**src/rtl/reset_controller.sv**
```systemverilog
// Classifies debounced reset-button presses: a short press yields a soft-reset
// pulse (deferred while the lock is busy), a long press raises a setup request.
module reset_controller #(
  parameter int LONG_CYCLES  = 3000,
  parameter int PULSE_LEN    = 4,
  parameter int BUSY_TIMEOUT = 1000
) (
  input  logic       clk,
  input  logic       rst,
  input  logic       rst_db,
  input  logic       lock_busy,
  input  logic       setup_ack,
  output logic       soft_rst,
  output logic       rst_forced,
  output logic       setup_req,
  output logic       hold_led,
  output logic [2:0] state_dbg
);

  localparam int HW = $clog2(LONG_CYCLES + 1);
  localparam int WW = $clog2(BUSY_TIMEOUT + 1);
  localparam int PW = $clog2(PULSE_LEN + 1);

  localparam logic [HW-1:0] H_LAST = HW'(LONG_CYCLES - 1);
  localparam logic [HW-1:0] H_HALF = HW'(LONG_CYCLES / 2);
  localparam logic [WW-1:0] W_LAST = WW'(BUSY_TIMEOUT - 1);
  localparam logic [PW-1:0] P_LAST = PW'(PULSE_LEN - 1);

  typedef enum logic [2:0] {
    IDLE      = 3'd0,
    HOLD      = 3'd1,
    WAIT_BUSY = 3'd2,
    SOFT_RST  = 3'd3,
    SETUP_REQ = 3'd4,
    RELEASE   = 3'd5
  } state_t;

  state_t        state, state_nxt;
  logic [HW-1:0] hcnt, hcnt_nxt;
  logic [WW-1:0] wcnt, wcnt_nxt;
  logic [PW-1:0] pcnt, pcnt_nxt;
  logic          forced, forced_nxt;

  always_ff @(posedge clk) begin
    if (rst) begin
      state  <= IDLE;
      hcnt   <= '0;
      wcnt   <= '0;
      pcnt   <= '0;
      forced <= 1'b0;
    end else begin
      state  <= state_nxt;
      hcnt   <= hcnt_nxt;
      wcnt   <= wcnt_nxt;
      pcnt   <= pcnt_nxt;
      forced <= forced_nxt;
    end
  end

  always_comb begin
    state_nxt  = state;
    hcnt_nxt   = hcnt;
    wcnt_nxt   = wcnt;
    pcnt_nxt   = pcnt;
    forced_nxt = forced;
    case (state)
      IDLE: begin
        hcnt_nxt = '0;
        if (rst_db) state_nxt = HOLD;
      end
      HOLD: begin
        // The sample that would push hcnt past LONG_CYCLES-1 makes the press long.
        if (rst_db) begin
          if (hcnt == H_LAST) state_nxt = SETUP_REQ;
          else                hcnt_nxt  = hcnt + HW'(1);
        end else if (lock_busy) begin
          state_nxt = WAIT_BUSY;
          wcnt_nxt  = '0;
        end else begin
          state_nxt  = SOFT_RST;
          pcnt_nxt   = '0;
          forced_nxt = 1'b0;
        end
      end
      WAIT_BUSY: begin
        if (!lock_busy) begin
          state_nxt  = SOFT_RST;
          pcnt_nxt   = '0;
          forced_nxt = 1'b0;
        end else if (wcnt == W_LAST) begin
          state_nxt  = SOFT_RST;
          pcnt_nxt   = '0;
          forced_nxt = 1'b1;
        end else begin
          wcnt_nxt = wcnt + WW'(1);
        end
      end
      SOFT_RST: begin
        if (pcnt == P_LAST) begin
          state_nxt  = IDLE;
          pcnt_nxt   = '0;
          forced_nxt = 1'b0;
        end else begin
          pcnt_nxt = pcnt + PW'(1);
        end
      end
      SETUP_REQ: if (setup_ack) state_nxt = RELEASE;
      RELEASE:   if (!rst_db)   state_nxt = IDLE;
      default:   state_nxt = IDLE;
    endcase
  end

  assign soft_rst   = (state == SOFT_RST);
  assign rst_forced = (state == SOFT_RST) && forced && (pcnt == '0);
  assign setup_req  = (state == SETUP_REQ);
  assign hold_led   = ((state == HOLD) && (hcnt >= H_HALF)) ||
                      (state == SETUP_REQ) || (state == RELEASE);
  assign state_dbg  = state;

endmodule

```
**config.mk**
```make
export PLATFORM = ihp-sg13g2
export DESIGN_NAME = reset_controller
export DESIGN_NICKNAME = d
export VERILOG_FILES = /design/src/rtl/reset_controller.sv
export SDC_FILE = /design/constraint.sdc
export NUM_CORES = 1
export LEC_CHECK = 0
export ABC_CLOCK_PERIOD_IN_PS = 1150
export BUFFER_PORTS_ARGS = -buffer_cell sg13g2_buf_2
export CELL_PAD_IN_SITES_DETAIL_PLACEMENT = 0
export CELL_PAD_IN_SITES_GLOBAL_PLACEMENT = 1
export CORE_AREA = 20 20 101 123
export CTS_CLUSTER_DIAMETER = 50
export CTS_CLUSTER_SIZE = 8
export DETAILED_ROUTE_END_ITERATION = 8
export DIE_AREA = 0 0 121 143
export PLACE_DENSITY = 0.86
export SYNTH_ARGS = -nofsm -noshare
export SYNTH_HDL_FRONTEND = slang
export SYNTH_SLANG_ARGS = --single-unit
```
**constraint.sdc**
```tcl
create_clock -name clk -period 1.15 [get_ports clk]
set_clock_uncertainty 0.1 [all_clocks]
set_input_delay 0.0575 -clock clk [delete_from_list [all_inputs] [get_ports clk]]
set_output_delay 0.0575 -clock clk [all_outputs]
set_load 0.02 [all_outputs]
```
==> results.md, run 1 <==
- Status: finished with violations
- Failing checks: setup timing
- TritonCTS clock tree: built
- Final Util: 57.0%
- Final WL: 6.80 mm
- Unrepaired setup endpoints after global routing: yes
- Setup crit end kind: register
- Sink Count: 29
- Worst Setup Start Kind: register
- Peak supply drop: 4890 uV
- Max-cap violation count: 0
- Synthesized cell area: 3350 um2
- Overflow after GRT: 0
- Clock period minus worst slack: 1.31 ns
- Seq cells post-synth: 29
- WHS: 0.0385 ns
- Drt drc: 0
- Largest net degree at the start of global routing: 9
- ANT nets after route: 0
- Sequential-to-total area share from yosys stat: 42.3%
- Final period util: 114%
- Vias: 1898
- Worst Hold Class: in -> reg
- Initial Utilization: 42.3%
- Drt pass-1 iters: 4
- Syn avg cell area: 15.0 um2
- WHS Path Cells: 4
- Least-Margin Pin Slew: 0.213 ns
- Psw: 0.863 mW
- Synth Instances: 224
- Metal3 WL: 2.35 mm
- GRT Util Overall: 5.76%
- Global-route wire length before repair: 10.6 mm
- Inserted tap cell count: 0
- Finish-stage setup viols: 29
- Max_slew headroom: 91.5%
- Data arrival time of the worst path: 1.31 ns
- Die Y-Extent: 143 um
- Leak: 227 nW
- Synth top area cells: dfrbpq_1 (42%), a21oi_1 (7.0%), o21ai_1 (4.6%)
- Final worst slack: -0.160 ns
- WL Metal2: 4.29 mm
- Placed wire-length estimate: 5.19 mm
- H-tree levels: 3
- Commonest cells after routing, fill and taps aside: buf_1 (66), tiehi (29), buf_2 (28), a21oi_1 (20), dfrbpq_1 (19)
- Initial antenna violation count: 0
- Wire per inst: 19.4 um
- CTS Buf Count: 9
- Part of the power in registers: 47.6%
- Final Max Tran Viols: 0
- Final hold violation count: 0
- Latest clock arrival within the worst-skew pair: 0.23 ns
- FMAX: 0.763 GHz
- Top-area cell type share of the netlist area: 42.3%
- Most common cell after layout, fill and taps aside: buf_1
- Area leader, netlist: dfrbpq_1
- I/O Buffers: 11
- Max clock buf depth: 2
- Initial DRC Count: 125
- CP max FO: 5
- Comb pwr share: 33.2%
- Switching part of the total: 27.3%
- CTS clk-pin slew, worst paths: 0.04 ns
- Row count: 26
- Antenna cell count: 0
- Required time worst endpoint: 1.15 ns
- Metal4 wire length: 160 um
- Nets: 351
- Clock group share of total power: 19.2%
- Die footprint: 17300 um2
- Worst Setup Path Type: reg -> reg
- Worst reg-to-reg path cell count: 7
- Share of cells above drive strength 1: 21.4%
- Yosys Warn Count: 1
- Root Driver: buf_4
- Vias in the first global route: 1801
- Fillers: 470
- Core area: 7930 um2
- Pwr per Cell Area: 701 nW/um2
- Gp weighted congestion: 0.457
- Max-fanout violation count: 0
- Area growth, synth to finish: 34.6%
- IO Pins: 12
- Routed vias/inst: 5.41
- Internal power: 2.30 mW
- Die Wd: 121 um
- Post-synth cell types: 35
## flip-flops by register name (all words and copies together) (netlist names)
signal,flops
wcnt,10
pcnt,3
state_dbg,3
forced,1
hcnt,12
## critical path, stage by stage (launching register included)
cell and delay (ns):
dfrbpq_2 0.19, nand4_1 0.12, buf_2 0.11, nor4_2 0.17, a221oi_1 0.16, buf_2 0.13
a21o_1 0.11, a21oi_1 0.08
## power groups by stage
stage                     Combinational, mW  Clock [mW]  Sequential [mW]
after floorplan                       0.599           0             1.54
after detailed placement              0.939           0             1.52
after global routing                   1.14       0.670             1.51
final                                  1.05       0.607             1.51
after CTS                             0.992       0.617             1.50
after global placement                0.927           0             1.52
## metrics by stage
stage | std cells | total power, mW | area [um2] | setup TNS, ns | setup WS, ns
finish | 351 | 3.16 | 4520 | -2.46 | -0.160
global route | 351 | 3.32 | 4520 | -4.72 | -0.222
CTS | 349 | 3.11 | 4430 | -2.64 | -0.162
detailed placement | 324 | 2.46 | 4140 | -2.08 | -0.138
global placement | 324 | 2.44 | 4140 | -1.27 | -0.0881
floorplan | 252 | 2.14 | 3610 | -0.390 | -0.0629
## kinds of logic (layout without fill, tap and decap cells)
| logic type | count (synthesis) | in the layout | synth area share, % |
|---|---|---|---|
| AO/OA/AOI/OAI | 57 | 57 | 17.0 |
| XOR/XNOR | 1 | 1 | 0.433 |
| buffers and inverters | 25 | 124 | 5.62 |
| flip-flops | 29 | 29 | 42.3 |
| multiplexers | 7 | 7 | 3.79 |
| other | 1 | 29 | 0.216 |
| AND/OR/NAND/NOR | 104 | 104 | 30.6 |
## area by class of cell
class	instances	area, um2	share of cell area (%)
Multi-Input combinational cell	169	1830	40.6
Sequential cell	29	1440	31.9
Timing Repair Buffer	94	782	17.3
Tie cell	29	210	4.66
Clock buffer	13	160	3.54
Inverter	14	76.2	1.69
Clock inverter	3	16.3	0.362
## layer usage
layer	track usage (%)	part of all wire [%]
Metal5	0	0
Metal4	0	2.4
Metal3	7.25	35
Metal2	17.1	63
## synthesized netlist by cell type
| cell type | n |
|---|---|
| dfrbpq_1 | 29 |
| a21oi_1 | 26 |
| o21ai_1 | 17 |
| nor2_1 | 16 |
| inv_1 | 14 |
| nand2_1 | 13 |
| nand2b_1 | 10 |
| nor3_1 | 9 |
| and3_1 | 7 |
| mux2_1 | 7 |
| or2_1 | 7 |
| or3_1 | 7 |
| nand3_1 | 6 |
| nor2b_1 | 6 |
| and2_1 | 5 |
| buf_1 | 5 |
| a21o_1 | 4 |
| a221oi_1 | 4 |
| a22oi_1 | 4 |
| buf_4 | 4 |
| nand4_1 | 4 |
| nand3b_1 | 3 |
| or4_1 | 3 |
| buf_2 | 2 |
| nor4_2 | 2 |
| a21o_2 | 1 |
| a21oi_2 | 1 |
| and4_1 | 1 |
| nand2b_2 | 1 |
| nor2_2 | 1 |
| nor3_2 | 1 |
| nor4_1 | 1 |
| or2_2 | 1 |
| tiehi | 1 |
| xor2_1 | 1 |
## repair_timing
| item | in CTS | in global routing |
|---|---|---|
| setup buffers | 8 | 6 |
| hold buffers | 1 | 0 |
| endpoints found under the hold margin | 2 | 0 |
| endpoints found under the setup margin | 30 | 33 |
| pin swaps | 18 | 12 |
| gates resized for setup | 11 | 16 |
## worst paths after layout
| path | start | slack [ns] | to |
|---|---|---|---|
| max | wcnt[7] | -0.16 | wcnt[7] |
| min | lock_busy | 0.04 | state_dbg[0] |
| max reg2reg | wcnt[7] | -0.16 | wcnt[7] |
| min reg2reg | pcnt[1] | 0.25 | pcnt[1] |
No activity file was read; power rests on OpenSTA's default activity.
==> run 2, diff against run 1 <==
Settings changed: PLACE_DENSITY 0.86 to 0.73.
==> run 2 against run 1 <==
Against the previous run: the flow still finishes with violations (setup timing); clock-buffer cell count decreased by 1; critical path depth unchanged; global-route usage fell by 0.060 points; register-to-register slack improved by 0.03 ns; worst hold slack lost 0.0041 ns; critical path type unchanged.
==> results.md, run 2 (synthesized netlist as in run 1, its figures left out) <==
- Status: finished with violations
- Failing checks: setup timing
- Fillers: 467
- WL Metal2: 4.46 mm
- Inserted tap cell count: 0
- Vias in the first global route: 1824
- Clock group share of total power: 18.1%
- Data arrival time of the worst path: 1.26 ns
- Routed vias/inst: 5.29
- CTS Buf Count: 9
- Antenna cell count: 0
- CTS clk-pin slew, worst paths: 0.04 ns
- Metal2 usage: 16.9%
- Drt drc: 0
- CP max FO: 8
- Die footprint: 17300 um2
- IO Pins: 12
- Max clock buf depth: 2
- Leak: 225 nW
- Commonest cells after routing, fill and taps aside: buf_1 (60), tiehi (29), buf_2 (28), a21oi_1 (22), dfrbpq_1 (19)
- Pwr per Cell Area: 696 nW/um2
- Metal3 WL: 2.09 mm
- Max_slew headroom: 91.3%
- Required time worst endpoint: 1.13 ns
- Final Max Tran Viols: 0
- Final hold violation count: 0
- Max reg flops: 12
- Placed wire-length estimate: 5.09 mm
- Nets: 353
- Psw: 0.865 mW
- Largest net degree at the start of global routing: 9
- Vias: 1863
- Largest Register: hcnt
- Max-cap violation count: 0
- Gp weighted congestion: 0.453
- Overflow after GRT: 0
- Largest regs: hcnt: 12 flops, wcnt: 10 flops
- GR Util Metal3: 7.19%
- Unrepaired setup endpoints after global routing: yes
- Max-fanout violation count: 0
- Grt Metal4 use: 0%
- Global-route wire length before repair: 10.7 mm
- Die Wd: 121 um
- Part of the power in registers: 46.7%
- Setup crit end kind: register
- Clock period minus worst slack: 1.28 ns
- TritonCTS clock tree: built
- GRT Util Overall: 5.70%
- Initial Utilization: 42.3%
- Final worst slack: -0.126 ns
- Initial antenna violation count: 0
- Root Driver: buf_4
- Pwr Total: 3.22 mW
- Metal4 wire length: 269 um
- Wire per inst: 19.4 um
- Grt peak-use layer: Metal2
- Die Y-Extent: 143 um
- Core area: 7930 um2
- Worst Setup Start Kind: register
- Internal power: 2.35 mW
- Latest clock arrival within the worst-skew pair: 0.22 ns
- Finish-stage setup viols: 30
- Area growth, synth to finish: 37.9%
- Least-Margin Pin Slew: 0.219 ns
- Final Util: 58.4%
- H-tree levels: 3
- Share of cells above drive strength 1: 23.3%
- Initial DRC Count: 111
- Switching part of the total: 26.9%
- Final WL: 6.82 mm
- Worst Hold Class: in -> reg
- Row count: 26
- Seq. cell area: 1440 um2
- ANT nets after route: 0
- Most common cell after layout, fill and taps aside: buf_1
- Sink Count: 29
- FMAX: 0.784 GHz
- Final period util: 111%
- Worst Setup Path Type: reg -> reg
- Peak supply drop: 7520 uV
- Multi-input gate area: 1820 um2
- Comb pwr share: 35.2%
- I/O Buffers: 11
- Drt pass-1 iters: 4
## run 2: worst paths after layout
path | to | slack [ns] | from | cells after the start
max | state_dbg[2] | -0.13 | hcnt[2] | 7
max reg2reg | state_dbg[2] | -0.13 | hcnt[2] | 7
min reg2reg | pcnt[2] | 0.24 | pcnt[2] | 2
min | state_dbg[0] | 0.03 | lock_busy | 4
## run 2: what timing repair did
item                       in CTS  in global routing
resized for setup              22                 22
setup endpoints to repair      30                 33
setup buffers                  15                  5
hold endpoints to repair        4                  0
hold buffers                    1                  0
pin swaps                      24                 17
## run 2: worst max-delay path, cell delays in order (launching register included)
cell,delay (ns)
dfrbpq_2,0.19
buf_1,0.07
nand3_1,0.08
or4_1,0.17
o21ai_1,0.13
buf_4,0.17
nand3_1,0.09
a221oi_1,0.14
## run 2: cell type report
class / instances / area share [%]
Inverter: 14 / 1.80
Clock inverter: 3 / 0.353
Clock buffer: 12 / 3.29
Multi-Input combinational cell: 169 / 39.4
Tie cell: 29 / 4.55
Sequential cell: 29 / 31.1
Timing Repair Buffer: 96 / 19.5
## run 2: power groups by stage
stage	clock network (mW)	registers (mW)	logic (mW)
final	0.584	1.50	1.13
after CTS	0.609	1.50	1.05
after global routing	0.665	1.50	1.22
after detailed placement	0	1.51	0.923
after global placement	0	1.51	0.928
after floorplan	0	1.54	0.599
## run 2: routing by layer
layer | vias up | part of all wire, %
Metal5 | - | 0
Metal1 | 1037 | -
Metal4 | 0 | 3.9
Metal2 | 785 | 65
Metal3 | 41 | 31
## run 2: through the flow
step | TNS (ns) | std cells | hold slack, ns | worst slack, ns | cell area (um2)
floorplan | -0.390 | 252 | 0.141 | -0.0629 | 3610
global route | -4.93 | 352 | 0.0183 | -0.249 | 4630
global placement | -1.53 | 321 | 0.168 | -0.103 | 4120
finish | -2.23 | 352 | 0.0344 | -0.126 | 4630
detailed placement | -1.86 | 321 | 0.164 | -0.119 | 4120
CTS | -2.66 | 352 | 0.0211 | -0.149 | 4550
==> run 3, diff against run 2 <==
Settings changed: CORE_AREA 20 20 101 123 to 18 18 107 132, DIE_AREA 0 0 121 143 to 0 0 125 150, PLACE_DENSITY 0.73 to 0.68.
==> run 3 against run 2 <==
Against the previous run: the flow still finishes with violations (setup timing); non-clock buffer count rose by 20; cell area grew 4.8%; clock power grew 3%; routed wire length up 4.5%; fmax is 0.73% higher; utilization fell by 8.3 points; clock-buffer cell count is 1 higher; combinational power hardly changed; register-to-register slack about the same; critical path depth is 1 higher; sequential power hardly changed; sequential share of layout area decreased by 1.3 points; highest routed layer unchanged.
==> results.md, run 3 (synthesized netlist as in run 1, its figures left out) <==
- Share of cells above drive strength 1: 24.1%
- CP max FO: 7
- Worst Hold Class: in -> reg
- Worst reg-to-reg path cell count: 8
- H-tree levels: 3
- Min-delay src: lock_busy
- Drt drc: 0
- Max clock buf depth: 2
- Least-Margin Pin Slew: 0.223 ns
- Setup crit end kind: register
- Antenna cell count: 0
- IO Pins: 12
- Placed insts: 325
- Most common cell after layout, fill and taps aside: buf_1
- Die Y-Extent: 150 um
- Gp weighted congestion: 0.436
- Final hold violation count: 0
- Routed vias/inst: 5.14
- WHS Endpoint: state_dbg[0]
- CTS clk-pin slew, worst paths: 0.04 ns
- Max-cap violation count: 0
- Vias in the first global route: 1994
- Slowest-stage cell, CP: dfrbpq_2
- Sink Count: 29
- Worst reg2reg setup slack: -0.12 ns
- Initial Utilization: 34.7%
- Worst reg2reg endpoint: wcnt[7]
- Finish-stage setup viols: 32
- Switching part of the total: 26.7%
- Critical path depth: 8
- Largest Register: hcnt
- Placed inst area: 4170 um2
- Row count: 29
- WHS Path Cells: 4
- Area growth, synth to finish: 44.6%
- Wire per inst: 19.1 um
- Critical R2R Launch: wcnt[7]
- Initial DRC Count: 111
- Psw: 0.869 mW
- GRT Util Overall: 5.66%
- Layout Cells excl Fill: 373
- Part of the power in registers: 46.1%
- Final worst slack: -0.116 ns
- Pwr Total: 3.26 mW
- Largest regs: hcnt: 12 flops, wcnt: 10 flops
- Unrepaired setup endpoints after global routing: yes
- I/O Buffers: 11
- Failing checks: setup timing
- Initial antenna violation count: 0
- Clock period minus worst slack: 1.27 ns
- Final WL: 7.13 mm
- Placed wire-length estimate: 5.06 mm
- Commonest cells after routing, fill and taps aside: buf_1 (82), tiehi (29), buf_2 (24), o21ai_1 (17)
- Data arrival time of the worst path: 1.26 ns
- Worst Setup Start Kind: register
- Status: finished with violations
- Peak supply drop: 4930 uV
- Drt pass-1 iters: 4
- ANT nets after route: 0
- Post-route cell area: 4850 um2
- Pwr per Cell Area: 671 nW/um2
- Internal power: 2.39 mW
- Die footprint: 18800 um2
- Core area: 9680 um2
- Max reg flops: 12
- Critical Path Source: wcnt[7]
- Worst Setup Path Type: reg -> reg
- Crit-path cells: nand4_1 > buf_2 > nor4_2 > a221oi_1 > buf_4 > buf_1 > a21o_1 > a21oi_2
- Crit path largest cell delay: 0.19 ns
- Clock group share of total power: 18.5%
- TritonCTS clock tree: built
- Nets: 373
- Required time worst endpoint: 1.14 ns
- Overflow after GRT: 0
- Setup WS pre-CTS: -0.172 ns
- Final period util: 110%
- Die Wd: 125 um
- FMAX: 0.790 GHz
- Latest clock arrival within the worst-skew pair: 0.22 ns
- Crit path buffers/inverters: 3
- Comb pwr share: 35.4%
- Leak: 325 nW
- Root Driver: buf_4
- CTS Buf Count: 9
- Final Max Tran Viols: 0
- Inserted tap cell count: 0
- Max-fanout violation count: 0
- Vias: 1917
- Largest net degree at the start of global routing: 9
- Max_slew headroom: 91.1%
- Global-route wire length before repair: 11.7 mm
- Critical path's top delay family: buffers and inverters
## run 3: cell count changes in the layout (fill, tap and decap cells not counted), moves of 2 or more
cell,change
buf_1,+22
dfrbpq_2,+3
dfrbpq_1,-3
buf_8,+2
a21oi_1,-7
a21oi_2,+7
buf_2,-4
## run 3: tightest hold or removal path, cell delays in order
cell and delay [ns]:
buf_2 0.07, nor2_1 0.04, a21oi_1 0.08, a221oi_1 0.07
## run 3: power by group through the flow
stage,clock (mW),combinational (mW),sequential [mW]
after global placement,0,0.970,1.52
after detailed placement,0,0.968,1.52
after CTS,0.625,1.03,1.50
final,0.602,1.15,1.50
after global routing,0.677,1.28,1.51
after floorplan,0,0.599,1.54
## run 3: area by class of cell
class / instances / area [um2]
flip-flops and latches: 29 / 1440
fillers: 585 / 4830
repair buffers: 116 / 1080
clock inverters: 3 / 16.3
multi-input cells: 169 / 1860
clock buffers: 13 / 160
inverters: 14 / 81.6
tie cells: 29 / 210
## run 3: how the worst max path moves through the flow
stage | endpoint | slack, ns
after CTS | wcnt[3] | -0.17
final | wcnt[7] | -0.12
after global routing | wcnt[7] | -0.22
after detailed placement | wcnt[3] | -0.17
after global placement | wcnt[3] | -0.12
after floorplan | wcnt[4] | -0.06
## run 3: layer usage
metal,routed length (um),GRT usage (%)
Metal4,231,0
Metal5,0,0
Metal3,2430,7.47
Metal2,4460,16.4
## run 3: stage by stage
step                      setup TNS [ns]  hold WS [ns]  utilization, %
final                              -1.84        0.0248            50.1
after global routing               -4.76        0.0545            50.1
after CTS                          -2.61        0.0120            47.5
after detailed placement           -2.52         0.143            43.0
after global placement             -1.98         0.148            43.0
after floorplan                   -0.390         0.141               -
## run 3: repair_timing
item,CTS,global route
hold buffers,1,0
resized for setup,18,30
endpoints found under the hold margin,3,0
setup buffers,19,12
setup endpoints to repair,29,33
pin swaps,32,16
